### config.mk
export PLATFORM = asap7
export DESIGN_NAME = alu_rr_arbiter_flat
export DESIGN_NICKNAME = d
export VERILOG_FILES = /design/src/rtl/alu_rr_arbiter_pkg.sv /design/src/rtl/alu_rr_arbiter_if.sv /design/src/rtl/alu_rr_arbiter_rr_arb2.sv /design/src/rtl/alu_rr_arbiter.sv /design/src/flat_wrapper.sv
export SDC_FILE = /design/constraint.sdc
export NUM_CORES = 1
export LEC_CHECK = 0
export BUFFER_PORTS_ARGS = -buffer_cell BUFx2_ASAP7_75t_R
export CELL_PAD_IN_SITES_DETAIL_PLACEMENT = 0
export CELL_PAD_IN_SITES_GLOBAL_PLACEMENT = 1
export CORE_MARGIN = 1.5
export CORE_UTILIZATION = 33
export CORNER = TC
export DETAILED_ROUTE_END_ITERATION = 10
export PLACE_DENSITY_LB_ADDON = 0.1
export SKIP_LAST_GASP = 1
export SYNTH_ARGS = -nofsm -noshare
export SYNTH_HDL_FRONTEND = slang
export SYNTH_SLANG_ARGS = --single-unit
### constraint.sdc
# times in ps, capacitances in fF
create_clock -name clk -period 1070 [get_ports clk]
set_input_delay 214 -clock clk [delete_from_list [all_inputs] [get_ports clk]]
set_output_delay 214 -clock clk [all_outputs]
set_load 2 [all_outputs]
### src/rtl/alu_rr_arbiter_pkg.sv
// Shared constants for the ALU arbiter: opcode and shift-control encodings plus FSM states.
// Opcodes above OP_MAX_LEGAL are treated as illegal by the arbiter.
package alu_ctrl_pkg;

  localparam logic [3:0] OP_ADD       = 4'b0000;
  localparam logic [3:0] OP_SUB       = 4'b0001;
  localparam logic [3:0] OP_MUL       = 4'b0010;
  localparam logic [3:0] OP_OR        = 4'b0011;
  localparam logic [3:0] OP_AND       = 4'b0100;
  localparam logic [3:0] OP_XOR       = 4'b0101;
  localparam logic [3:0] OP_MAX_LEGAL = 4'b0101;

  localparam logic [2:0] SR_NONE = 3'b000;
  localparam logic [2:0] SR_RSH  = 3'b001;
  localparam logic [2:0] SR_LSH  = 3'b010;
  localparam logic [2:0] SR_ROR  = 3'b011;

  typedef enum logic [1:0] {
    ST_IDLE = 2'd0,
    ST_EXEC = 2'd1,
    ST_RESP = 2'd2
  } state_e;

  function automatic logic is_illegal_op(input logic [3:0] op);
    return op > OP_MAX_LEGAL;
  endfunction

endpackage

### src/rtl/alu_rr_arbiter_if.sv
// Bundle of both request channels, the ALU-facing operand bus and the response channel.
// The slave modport is the arbiter's view; master is the environment (requesters, ALU, consumer).
interface alu_rr_arbiter_if #(
  parameter int DATA_W = 32
);

  logic              req0_valid, req1_valid;
  logic              req0_ready, req1_ready;
  logic [DATA_W-1:0] req0_in1, req1_in1, req0_in2, req1_in2;
  logic [3:0]        req0_opcode, req1_opcode;
  logic [2:0]        req0_sr_cont, req1_sr_cont;
  logic [4:0]        req0_sr_bit, req1_sr_bit;

  logic [DATA_W-1:0] alu_in1, alu_in2;
  logic [3:0]        alu_opcode;
  logic [2:0]        alu_sr_cont;
  logic [4:0]        alu_sr_bit;
  logic [DATA_W-1:0] alu_out;

  logic              rsp_valid;
  logic              rsp_ready;
  logic [DATA_W-1:0] rsp_data;
  logic              rsp_id;
  logic              rsp_err;

  modport slave (
    input  req0_valid, req1_valid, req0_in1, req1_in1, req0_in2, req1_in2,
           req0_opcode, req1_opcode, req0_sr_cont, req1_sr_cont,
           req0_sr_bit, req1_sr_bit, alu_out, rsp_ready,
    output req0_ready, req1_ready, alu_in1, alu_in2, alu_opcode,
           alu_sr_cont, alu_sr_bit, rsp_valid, rsp_data, rsp_id, rsp_err
  );

  modport master (
    output req0_valid, req1_valid, req0_in1, req1_in1, req0_in2, req1_in2,
           req0_opcode, req1_opcode, req0_sr_cont, req1_sr_cont,
           req0_sr_bit, req1_sr_bit, alu_out, rsp_ready,
    input  req0_ready, req1_ready, alu_in1, alu_in2, alu_opcode,
           alu_sr_cont, alu_sr_bit, rsp_valid, rsp_data, rsp_id, rsp_err
  );

endinterface

### src/rtl/alu_rr_arbiter_rr_arb2.sv
// Two-way grant: a lone valid requester wins, a tie goes to the priority pointer.
// With ALU_ARB_FIXED_PRIO_EN defined, requester 0 always wins ties and no pointer exists.
module rr_arb2 (
  input  logic clk,
  input  logic rst,
  input  logic valid0_i,
  input  logic valid1_i,
  input  logic accept_i,
  output logic grant_valid_o,
  output logic grant_id_o
);

  assign grant_valid_o = valid0_i | valid1_i;

`ifdef ALU_ARB_FIXED_PRIO_EN

  logic unused_inputs;
  assign unused_inputs = ^{clk, rst, accept_i};
  assign grant_id_o    = valid1_i & ~valid0_i;

`else

  logic ptr_q;

  always_comb begin
    grant_id_o = valid1_i;
    if (valid0_i && valid1_i) begin
      grant_id_o = ptr_q;
    end
  end

  // The requester just served drops to lowest priority for the next tie.
  always_ff @(posedge clk or posedge rst) begin
    if (rst) begin
      ptr_q <= 1'b0;
    end else if (accept_i) begin
      ptr_q <= ~grant_id_o;
    end
  end

`endif

endmodule

### src/rtl/alu_rr_arbiter.sv
// Shares one ALU between two requesters: grant, registered operands, fixed execute window, held response.
// Optional macro ALU_ARB_FIXED_PRIO_EN switches tie-breaking from round-robin to req0-first.
module alu_rr_arbiter #(
  parameter int DATA_W      = 32,
  parameter int EXEC_CYCLES = 2,
  parameter int CNT_W       = 4
) (
  input  logic                 clk,
  input  logic                 rst,
  alu_rr_arbiter_if.slave      bus
);

  import alu_ctrl_pkg::*;

  localparam logic [CNT_W-1:0] CNT_INIT = CNT_W'(EXEC_CYCLES - 1);

  state_e            state_q;
  logic [CNT_W-1:0]  cnt_q;
  logic              id_q;
  logic              illegal_q;
  logic [DATA_W-1:0] alu_in1_q, alu_in2_q;
  logic [3:0]        alu_opcode_q;
  logic [2:0]        alu_sr_cont_q;
  logic [4:0]        alu_sr_bit_q;
  logic              rsp_valid_q, rsp_id_q, rsp_err_q;
  logic [DATA_W-1:0] rsp_data_q;

  logic              grant_valid, grant_id, accept;
  logic [DATA_W-1:0] in1_d, in2_d;
  logic [3:0]        raw_opcode, opcode_d;
  logic [2:0]        sr_cont_d;
  logic [4:0]        sr_bit_d;
  logic              illegal_d;

  rr_arb2 u_arb (
    .clk           (clk),
    .rst           (rst),
    .valid0_i      (bus.req0_valid),
    .valid1_i      (bus.req1_valid),
    .accept_i      (accept),
    .grant_valid_o (grant_valid),
    .grant_id_o    (grant_id)
  );

  // Ready is gated by rst so no requester sees a handshake while reset is held.
  assign accept         = (state_q == ST_IDLE) && grant_valid && !rst;
  assign bus.req0_ready = accept && !grant_id;
  assign bus.req1_ready = accept && grant_id;

  assign in1_d      = grant_id ? bus.req1_in1     : bus.req0_in1;
  assign in2_d      = grant_id ? bus.req1_in2     : bus.req0_in2;
  assign raw_opcode = grant_id ? bus.req1_opcode  : bus.req0_opcode;
  assign sr_cont_d  = grant_id ? bus.req1_sr_cont : bus.req0_sr_cont;
  assign sr_bit_d   = grant_id ? bus.req1_sr_bit  : bus.req0_sr_bit;
  assign illegal_d  = is_illegal_op(raw_opcode);
  // Illegal opcodes are replaced so the ALU only ever decodes defined operations.
  assign opcode_d   = illegal_d ? OP_ADD : raw_opcode;

  always_ff @(posedge clk or posedge rst) begin
    if (rst) begin
      state_q       <= ST_IDLE;
      cnt_q         <= '0;
      id_q          <= 1'b0;
      illegal_q     <= 1'b0;
      alu_in1_q     <= '0;
      alu_in2_q     <= '0;
      alu_opcode_q  <= '0;
      alu_sr_cont_q <= '0;
      alu_sr_bit_q  <= '0;
      rsp_valid_q   <= 1'b0;
      rsp_data_q    <= '0;
      rsp_id_q      <= 1'b0;
      rsp_err_q     <= 1'b0;
    end else begin
      unique case (state_q)
        ST_IDLE: begin
          if (accept) begin
            alu_in1_q     <= in1_d;
            alu_in2_q     <= in2_d;
            alu_opcode_q  <= opcode_d;
            alu_sr_cont_q <= sr_cont_d;
            alu_sr_bit_q  <= sr_bit_d;
            id_q          <= grant_id;
            illegal_q     <= illegal_d;
            cnt_q         <= CNT_INIT;
            state_q       <= ST_EXEC;
          end
        end
        ST_EXEC: begin
          if (cnt_q == '0) begin
            rsp_data_q  <= illegal_q ? '0 : bus.alu_out;
            rsp_err_q   <= illegal_q;
            rsp_id_q    <= id_q;
            rsp_valid_q <= 1'b1;
            state_q     <= ST_RESP;
          end else begin
            cnt_q <= cnt_q - CNT_W'(1);
          end
        end
        ST_RESP: begin
          if (bus.rsp_ready) begin
            rsp_valid_q <= 1'b0;
            state_q     <= ST_IDLE;
          end
        end
        default: state_q <= ST_IDLE;
      endcase
    end
  end

  assign bus.alu_in1     = alu_in1_q;
  assign bus.alu_in2     = alu_in2_q;
  assign bus.alu_opcode  = alu_opcode_q;
  assign bus.alu_sr_cont = alu_sr_cont_q;
  assign bus.alu_sr_bit  = alu_sr_bit_q;
  assign bus.rsp_valid   = rsp_valid_q;
  assign bus.rsp_data    = rsp_data_q;
  assign bus.rsp_id      = rsp_id_q;
  assign bus.rsp_err     = rsp_err_q;

endmodule

### src/flat_wrapper.sv
// flat-port wrapper written by rule: the top's interface ports become plain ports
module alu_rr_arbiter_flat import alu_ctrl_pkg::*;
#(
  parameter int DATA_W      = 32,
  parameter int EXEC_CYCLES = 2,
  parameter int CNT_W       = 4
)
  (clk, rst, bus_req0_valid, bus_req1_valid, bus_req0_in1, bus_req1_in1, bus_req0_in2, bus_req1_in2, bus_req0_opcode, bus_req1_opcode, bus_req0_sr_cont, bus_req1_sr_cont, bus_req0_sr_bit, bus_req1_sr_bit, bus_alu_out, bus_rsp_ready, bus_req0_ready, bus_req1_ready, bus_alu_in1, bus_alu_in2, bus_alu_opcode, bus_alu_sr_cont, bus_alu_sr_bit, bus_rsp_valid, bus_rsp_data, bus_rsp_id, bus_rsp_err);
  alu_rr_arbiter_if #(.DATA_W(DATA_W)) bus_i ();
  input  logic clk;
  input  logic rst;
  input wire logic [$bits(bus_i.req0_valid)-1:0] bus_req0_valid;
  input wire logic [$bits(bus_i.req1_valid)-1:0] bus_req1_valid;
  input wire logic [$bits(bus_i.req0_in1)-1:0] bus_req0_in1;
  input wire logic [$bits(bus_i.req1_in1)-1:0] bus_req1_in1;
  input wire logic [$bits(bus_i.req0_in2)-1:0] bus_req0_in2;
  input wire logic [$bits(bus_i.req1_in2)-1:0] bus_req1_in2;
  input wire logic [$bits(bus_i.req0_opcode)-1:0] bus_req0_opcode;
  input wire logic [$bits(bus_i.req1_opcode)-1:0] bus_req1_opcode;
  input wire logic [$bits(bus_i.req0_sr_cont)-1:0] bus_req0_sr_cont;
  input wire logic [$bits(bus_i.req1_sr_cont)-1:0] bus_req1_sr_cont;
  input wire logic [$bits(bus_i.req0_sr_bit)-1:0] bus_req0_sr_bit;
  input wire logic [$bits(bus_i.req1_sr_bit)-1:0] bus_req1_sr_bit;
  input wire logic [$bits(bus_i.alu_out)-1:0] bus_alu_out;
  input wire logic [$bits(bus_i.rsp_ready)-1:0] bus_rsp_ready;
  output wire logic [$bits(bus_i.req0_ready)-1:0] bus_req0_ready;
  output wire logic [$bits(bus_i.req1_ready)-1:0] bus_req1_ready;
  output wire logic [$bits(bus_i.alu_in1)-1:0] bus_alu_in1;
  output wire logic [$bits(bus_i.alu_in2)-1:0] bus_alu_in2;
  output wire logic [$bits(bus_i.alu_opcode)-1:0] bus_alu_opcode;
  output wire logic [$bits(bus_i.alu_sr_cont)-1:0] bus_alu_sr_cont;
  output wire logic [$bits(bus_i.alu_sr_bit)-1:0] bus_alu_sr_bit;
  output wire logic [$bits(bus_i.rsp_valid)-1:0] bus_rsp_valid;
  output wire logic [$bits(bus_i.rsp_data)-1:0] bus_rsp_data;
  output wire logic [$bits(bus_i.rsp_id)-1:0] bus_rsp_id;
  output wire logic [$bits(bus_i.rsp_err)-1:0] bus_rsp_err;
  assign bus_i.req0_valid = bus_req0_valid;
  assign bus_i.req1_valid = bus_req1_valid;
  assign bus_i.req0_in1 = bus_req0_in1;
  assign bus_i.req1_in1 = bus_req1_in1;
  assign bus_i.req0_in2 = bus_req0_in2;
  assign bus_i.req1_in2 = bus_req1_in2;
  assign bus_i.req0_opcode = bus_req0_opcode;
  assign bus_i.req1_opcode = bus_req1_opcode;
  assign bus_i.req0_sr_cont = bus_req0_sr_cont;
  assign bus_i.req1_sr_cont = bus_req1_sr_cont;
  assign bus_i.req0_sr_bit = bus_req0_sr_bit;
  assign bus_i.req1_sr_bit = bus_req1_sr_bit;
  assign bus_i.alu_out = bus_alu_out;
  assign bus_i.rsp_ready = bus_rsp_ready;
  assign bus_req0_ready = bus_i.req0_ready;
  assign bus_req1_ready = bus_i.req1_ready;
  assign bus_alu_in1 = bus_i.alu_in1;
  assign bus_alu_in2 = bus_i.alu_in2;
  assign bus_alu_opcode = bus_i.alu_opcode;
  assign bus_alu_sr_cont = bus_i.alu_sr_cont;
  assign bus_alu_sr_bit = bus_i.alu_sr_bit;
  assign bus_rsp_valid = bus_i.rsp_valid;
  assign bus_rsp_data = bus_i.rsp_data;
  assign bus_rsp_id = bus_i.rsp_id;
  assign bus_rsp_err = bus_i.rsp_err;
  alu_rr_arbiter #(.DATA_W(DATA_W), .EXEC_CYCLES(EXEC_CYCLES), .CNT_W(CNT_W)) u_core (.clk(clk), .rst(rst), .bus(bus_i));
endmodule
Yosys cells after proc, flatten, opt, wreduce, memory -nomap -nowiden --
Index checks and enable logic that the tools add are counted.
Storage, ports and cells: flip-flop bits (word level) 120, input bits 189, output and inout port bits 113, word-level logic and storage cells 58
Operators by class: add/sub/neg operators 1, $lt $le $gt $ge 1, equal/unequal tests 6, mux-type cells 18, bitwise gates (word level) 2, reductions and logical operators 16
Operators by type and width (number):
- $mux 32 | 3
- $mux 4 | 4
- $reduce_and 3->1 | 3
- $pmux 4 s2 | 1
- $mux 2 | 3
- $pmux 2 s3 | 1
- $logic_and 1x1->1 | 5
- $mux 5 | 1
- $gt 4x3->1 const B | 1
- $logic_not 4->1 | 1
- $ne 2x1->1 const B | 2
- $ne 2x2->1 const B | 2
- $reduce_and 2->1 | 2
- $reduce_bool 2->1 | 2
- $sub 4x1->4 const B | 1
- $mux 1 | 3
- $mux 3 | 1
- $eq 2x1->1 const B | 1
- $eq 2x2->1 const B | 1
- $logic_not 1->1 | 2
- $logic_not 2->1 | 1
- $pmux 1 s2 | 1
- $not 1->1 | 1
- $or 1x1->1 | 1

Logic depth before layout (Yosys ltp) --
Gate-level depths: netlist of the first run.
word-level depth 5, gate-level depth with buffers 7, mapped depth without buffers 4

By module --
From an unflattened synthesis of the first run, not the netlist that was laid out.
Unflattened totals: cell total of the unflattened synthesis 695, area, all modules 92.160 µm²
By module, submodules not included:
- alu_rr_arbiter | instances 1, cells an instance 686, area an instance 91.038 µm², seq. area each 44.731 µm²
- rr_arb2 | instances 1, cells an instance 9, area an instance 1.123 µm², seq. area each 0.379 µm²

Worst setup path before layout of the first run --
No wires, ideal clock.
path type input -> output, from input port bus_req0_valid, to output port bus_req0_ready, data arrival time 357.3 ps, slack 498.7 ps, cell stages on the path 5, path buffers 2, cells stage by stage NOR2x1 > NOR3x1 > BUFx2 > BUFx2 > AND2x2
Between the ends: cells in the longest elaborated chain, start to end 4, elaborated cells on any way between the ends 7, classes of those cells mux: 1; bitwise: 1; reduce/logical: 5
RTL lines:
- start, declared | RTL line flat_wrapper.sv:12 | input wire logic [$bits(bus_i.req0_valid)-1:0] bus_req0_valid;
- $or 1x1->1 or $logic_and 1x1->1 (tied branches) | RTL line alu_rr_arbiter_rr_arb2.sv:13, alu_rr_arbiter_rr_arb2.sv:27
- $logic_and 1x1->1 or $mux 1 (tied branches) | RTL line alu_rr_arbiter.sv:46, alu_rr_arbiter_rr_arb2.sv:27
- $logic_and 1x1->1 or $logic_not 1->1 (tied branches) | RTL line alu_rr_arbiter.sv:46, alu_rr_arbiter.sv:47
- $logic_and 1x1->1 * | RTL line alu_rr_arbiter.sv:47 | assign bus.req0_ready = accept && !grant_id;
- end, declared | RTL line flat_wrapper.sv:26 | output wire logic [$bits(bus_i.req0_ready)-1:0] bus_req0_ready;
Every way passes the cells marked *; elsewhere a longest branch is shown, timed or not.

Worst setup path in the final report of the first run --
from input port bus_req1_valid, to output port bus_req1_ready
Between the ends: cells in the longest elaborated chain, start to end 4, elaborated cells on any way between the ends 6, classes of those cells mux: 1; bitwise: 1; reduce/logical: 4
RTL lines:
- start, declared | RTL line flat_wrapper.sv:13 | input wire logic [$bits(bus_i.req1_valid)-1:0] bus_req1_valid;
- $or 1x1->1 | RTL line alu_rr_arbiter_rr_arb2.sv:13 | assign grant_valid_o = valid0_i | valid1_i;
- $logic_and 1x1->1 (2 in a row) | RTL line alu_rr_arbiter.sv:46 | assign accept = (state_q == ST_IDLE) && grant_valid && !rst;
- $logic_and 1x1->1 * | RTL line alu_rr_arbiter.sv:48 | assign bus.req1_ready = accept && grant_id;
- end, declared | RTL line flat_wrapper.sv:27 | output wire logic [$bits(bus_i.req1_ready)-1:0] bus_req1_ready;
Marked as above.

==> out/metrics.csv, run 1 <==
metric,value,unit
Routed Wire Length,2848,um
worst-margin pin slew,277.8,ps
Root Buffer,BUFx4,
synth unique cells,23,
Initial Util,33.90,%
antenna diode count,0,
PwrDens,5693,nW/um^2
Hold WS,56.92,ps
clk sinks,119,
Via density,6.555,
length of routed wiring on M2,1078,um
Tcrit/Tclk final,62.35,%
Layout area overhead,33.54,%
Num CTS Buffers,17,
P_sw,252.2,uW
maxcap violations,0,
CP Launch Type,primary input,
DRT Pass-1 Iters,3,
sequential share of power,33.5,%
synthesized area,93.76,sq um
setup TNS,0,ps
hold_buf cts,0,
Chip Width,19.86,um
largest net degree at the start of global routing,80,
GRT Total Usage,8.482,%
postcts setup bufs,0,
Comb pwr share,46.4,%
WL M3,1170,um
Switching Fraction,35.37,%
Filler Cells Inserted,1612,
"Slew Viols, Final",0,
r2r setup slk,700,ps
clock buffer depth,2,
Final Setup Violations,0,
top-area cell type share of the netlist area,48.11,%
crit path capture type,output pin,
CP arrival,453,ps
slew margin rel.,13.20,%
post-synthesis async set-or-reset flop share,100.0,%
DRC viols,0,
via count,7990,
leading area contributor after synthesis,DFFASRHQNx1,
Crit Path Class,primary input to output pin,
"count leader, synth",OA21x2,
"top cells by count, synth","OA21x2 (148), DFFASRHQNx1 (119), INVx1 (119), AND3x1 (110), OR3x1 (76)",
post_cts resized,0,
post-synthesis sequential area ratio,48.11,%
mean routed wirelength per cell,2.336,um
die area,394.3,sq um
port bufs,300,
final hold vios,0,
Synth warnings,1,
core area,276.6,sq um
num ports,302,
Post-DP HPWL,2041,um
#FFs+latches synth,119,
Worst Path Required,856,ps
grt ovf,0,
Mapped Cells,703,
synth top area cells,"DFFASRHQNx1 (48%), OA21x2 (16%), AND3x1 (10%)",
final worst path period need,667.1,ps
Hold WC Path Type,flip-flop to flip-flop,
status,finished clean,
row count,61,
Leak,91.40,nW
Iter 0 DRT Violations,125,
M4 wire len,382,um
vias in the first global route,7293,
first-pass GRT wire length,4139,um
Die Y-Extent,19.86,um
Peak VDD IR,1.316,mV
"Reg clk slew, reported paths",13,ps
H-Tree Depth,4,
Clk pwr share,20.1,%
Final ANT Viol Nets,0,
Max Fanout on Critical Path,77,
share of cells above drive strength 1,47.04,%
CTS tree,done,
Clock Latency Late Sink,82,ps
Synth Flop Type,DFFASRHQNx1,
routability cong.,0.5515,
internal power,460.6,uW
Mean Syn Cell Area,0.1334,sq um
Final Skew,4.881,ps
f_max,1499,MHz
Final #Nets,1276,
RSZ-0062 raised after global routing,no,
## final timing paths
path                                           end                  from  cells after the start
setup / recovery                    bus_req1_ready        bus_req1_valid                      6
hold / removal                u_core.bus.rsp_valid  u_core.bus.rsp_valid                      1
setup reg to reg           u_core.bus.rsp_data[18]       u_core.cnt_q[0]                      4
hold reg to reg               u_core.bus.rsp_valid  u_core.bus.rsp_valid                      1
max in group asynchronous    u_core.bus.alu_in2[3]                   rst                      3
min in group asynchronous   u_core.bus.alu_in2[16]                   rst                      2
## power by group through the flow
stage | registers (mW) | logic, mW | clock network [mW]
after floorplan | 0.233 | 0.250 | 0
after global placement | 0.241 | 0.335 | 0
after detailed placement | 0.242 | 0.334 | 0
after CTS | 0.239 | 0.335 | 0.146
after global routing | 0.242 | 0.349 | 0.150
final | 0.239 | 0.331 | 0.143
## cell families after synthesis
| kind of cell | after synthesis | synth area share (%) |
|---|---|---|
| AND/OR/NAND/NOR | 203 | 19.06 |
| AO/OA/AOI/OAI | 199 | 21.89 |
| buffers and inverters | 180 | 10.84 |
| flip-flops | 119 | 48.11 |
| other | 2 | 0.09330 |
## registers in the layout, indices dropped and copies added (netlist names)
name / cells
u_core.bus.rsp_data: 32
u_core.bus.alu_in2: 32
u_core.state_q: 2
u_core.bus.alu_opcode: 3
u_core.bus.rsp_valid: 1
u_core.bus.rsp_err: 1
u_core.bus.alu_sr_bit: 5
u_core.bus.alu_in1: 32
u_core.bus.rsp_id: 1
u_core.id_q: 1
u_core.illegal_q: 1
u_core.u_arb.ptr_q: 1
u_core.bus.alu_sr_cont: 3
u_core.cnt_q: 4
## per-stage QoR
stage / util (%) / std cells / total power [mW] / setup slack (ps) / area [sq um]
detailed placement: 43.46 / 1190 / 0.5759 / 396.0 / 120.2
finish: 45.27 / 1219 / 0.7129 / 402.9 / 125.2
floorplan: - / 821 / 0.4837 / 498.7 / 98.93
global route: 45.27 / 1219 / 0.7415 / 387.0 / 125.2
CTS: 45.27 / 1219 / 0.7203 / 394.7 / 125.2
global placement: 43.46 / 1190 / 0.5767 / 395.5 / 120.2
## routing by layer
layer / up-vias / global-route usage, %
M1: 2982 / -
M2: 4265 / 18.78
M3: 558 / 14.51
M4: 183 / 5.183
M5: 2 / 3.912
M6: 0 / 0
M7: - / 0
## worst max-delay path, cell delays in order
cell and delay, ps:
BUFx2 16, BUFx3 80, INVx2 22, AO21x1 46, NOR2x1 27, BUFx2 31
## cells in the final DEF, fill, tap and decap left out, drive strengths merged
cell type  netlist  layout
DFFASRHQN      119     119
NAND2            7       7
OAI21            1       1
AND2             3       3
TIEHI            1     119
AND3           110     110
INV            119     124
TIELO            1       1
OA21           148     148
AO21            38      38
AOI21            6       6
NOR2             3       3
AOI211           1       1
OR3             76      76
AO221            1       1
BUF             61     332
AND4             3       3
NOR3             1       1
OAI22            4       4
## cell type report
type / count / area (sq um) / share of cell area, %
Clock inverter: 5 / 0.4374 / 0.3493
Tap cell: 122 / 3.558 / 2.841
Tie cell: 120 / 5.249 / 4.192
Clock buffer: 24 / 4.578 / 3.656
Sequential cell: 119 / 45.11 / 36.03
Multi-Input combinational cell: 402 / 38.40 / 30.67
Timing Repair Buffer: 308 / 22.63 / 18.07
Inverter: 119 / 5.249 / 4.192
Note: power is estimated with default switching activity, not from simulation.
==> run 2, diff against run 1 <==
==> constraint.sdc (replaced) <==
# times in ps, capacitances in fF
create_clock -name clk -period 620 [get_ports clk]
set_input_delay 124 -clock clk [delete_from_list [all_inputs] [get_ports clk]]
set_output_delay 124 -clock clk [all_outputs]
set_load 2 [all_outputs]
==> out/metrics.csv, run 2 (synthesis results as in run 1) <==
metric,value,unit,change
"Reg clk slew, reported paths",14,ps,was 13 ps
hold_buf cts,0,,unchanged
Final #Nets,1278,,"was 1,276"
grt ovf,0,,unchanged
CP arrival,278,ps,was 453 ps
crit path capture type,output pin,,unchanged
Peak VDD IR,2.375,mV,was 1.316 mV
core area,276.6,sq um,unchanged
Crit Path Class,flip-flop to output pin,,was primary input to output pin
clock buffer depth,2,,unchanged
port bufs,300,,unchanged
P_sw,441.9,uW,was 252.2 uW
final worst path period need,401.8,ps,
DRC viols,0,,unchanged
vias in the first global route,7345,,"was 7,293"
Final Setup Violations,0,,unchanged
clk sinks,119,,unchanged
Switching Fraction,35.78,%,was 35.37%
Num CTS Buffers,17,,unchanged
Routed Wire Length,2939,um,was 2848 um
Chip Width,19.86,um,unchanged
routability cong.,0.5429,,was 0.5515
Tcrit/Tclk final,64.80,%,
die area,394.3,sq um,unchanged
Via density,6.540,,was 6.555
Post-DP HPWL,2045,um,was 2041 um
internal power,793.2,uW,was 460.6 uW
Clock Latency Late Sink,84,ps,was 82 ps
footprint of the multi-input gates,38.40,sq um,unchanged
worst-margin pin slew,281.7,ps,was 277.8 ps
Root Buffer,BUFx4,,unchanged
Hold WC Path Type,flip-flop to flip-flop,,unchanged
CTS tree,done,,unchanged
Initial Util,33.90,%,unchanged
Layout area overhead,33.99,%,was 33.54%
row count,61,,unchanged
f_max,2489,MHz,
largest net degree at the start of global routing,79,,was 80
PwrDens,9831,nW/um^2,was 5693 nW/um^2
num ports,302,,unchanged
GRT Total Usage,8.865,%,was 8.482%
RSZ-0062 raised after global routing,no,,unchanged
r2r worst-path depth,5,,was 4
via count,8005,,"was 7,990"
hold path cells,1,,unchanged
setup ws final,218.2,ps,was 402.9 ps
Iter 0 DRT Violations,111,,was 125
Worst Path Required,496,ps,was 856 ps
area of placed instances,120.5,sq um,was 120.2 sq um
slew margin rel.,11.96,%,was 13.20%
Filler Cells Inserted,1578,,"was 1,612"
"Slew Viols, Final",0,,unchanged
Clk pwr share,20.3,%,was 20.1%
final hold vios,0,,unchanged
setup TNS,0,ps,unchanged
setup slack after placement,226.7,ps,was 396.0 ps
Leak,92.06,nW,was 91.40 nW
most frequent cells in the layout,"BUFx2 (301), OA21x2 (148), DFFASRHQNx1 (119), TIEHIx1 (119), INVx1 (117)",,unchanged
Comb pwr share,46.3,%,was 46.4%
post_cts resized,0,,unchanged
Final Skew,6.393,ps,was 4.881 ps
antenna diode count,0,,unchanged
first-pass GRT wire length,4266,um,was 4139 um
final instance area,125.6,sq um,was 125.2 sq um
share of cells above drive strength 1,47.28,%,was 47.04%
status,finished clean,,unchanged
Die Y-Extent,19.86,um,unchanged
mean routed wirelength per cell,2.401,um,was 2.336 um
Max Fanout on Critical Path,6,,was 77
H-Tree Depth,4,,unchanged
CP Launch Type,flip-flop,,was primary input
postcts setup bufs,0,,unchanged
DRT Pass-1 Iters,4,,was 3
"most common cell after layout, fill and taps aside",BUFx2,,unchanged
maxcap violations,0,,unchanged
sequential share of power,33.5,%,about the same
Final ANT Viol Nets,0,,unchanged
Reg area,45.11,sq um,unchanged
==> run 2: changes by cell type in the layout (fill, tap and decap cells not counted) <==
cell	delta
INVx3	+2
INVx4	+1
INVx5	+1
BUFx6f	+2
BUFx10	-1
==> run 2: path summary, 6_finish.rpt <==
path,end,slack [ps],startpoint
worst min register to register,u_core.bus.rsp_valid,57,u_core.bus.rsp_valid
min in group asynchronous,u_core.bus.alu_in2[24],88,rst
worst max-delay path,bus_req1_ready,218,u_core.state_q[1]
worst max register to register,u_core.bus.rsp_data[19],279,u_core.cnt_q[0]
max in group asynchronous,u_core.bus.alu_in1[2],366,rst
worst min-delay path,u_core.bus.rsp_valid,57,u_core.bus.rsp_valid
==> run 2: area by class of cell <==
type / count / area share [%]
inverter: 119 / 4.178
multi-input combinational: 402 / 30.57
clock buffer: 23 / 3.481
tie: 120 / 4.178
clock inverter: 9 / 0.6151
tap: 122 / 2.832
timing repair buffer: 310 / 18.24
sequential: 119 / 35.91
==> run 2: through the flow <==
stage	utilization [%]	power (mW)	instances	hold slack [ps]
detailed placement	43.56	0.9968	1192	57.66
global route	45.42	1.285	1224	57.31
floorplan	-	0.8347	821	55.05
finish	45.42	1.235	1224	56.92
CTS	45.42	1.250	1224	57.32
global placement	43.56	0.9970	1192	57.03
==> run 2: critical path, stage by stage (launching register included) <==
cell	delay, ps
DFFASRHQNx1	76
NAND2x1	25
OR3x1	38
NOR2x1	23
BUFx2	29
==> run 2: per-layer routing <==
metal	track usage [%]	vias to the layer above	routed length (um)
M6	0	0	0
M3	14.97	524	1194
M1	-	2989	-
M2	18.81	4309	1081
M5	4.667	0	254
M7	0	-	0
M4	5.998	183	408
==> run 2: power by group through the flow <==
| stage | sequential (mW) | clock (mW) | combinational [mW] |
|---|---|---|---|
| floorplan | 0.403 | 0 | 0.432 |
| global placement | 0.417 | 0 | 0.580 |
| detailed placement | 0.417 | 0 | 0.580 |
| CTS | 0.414 | 0.255 | 0.581 |
| global route | 0.419 | 0.261 | 0.605 |
| finish | 0.413 | 0.251 | 0.571 |
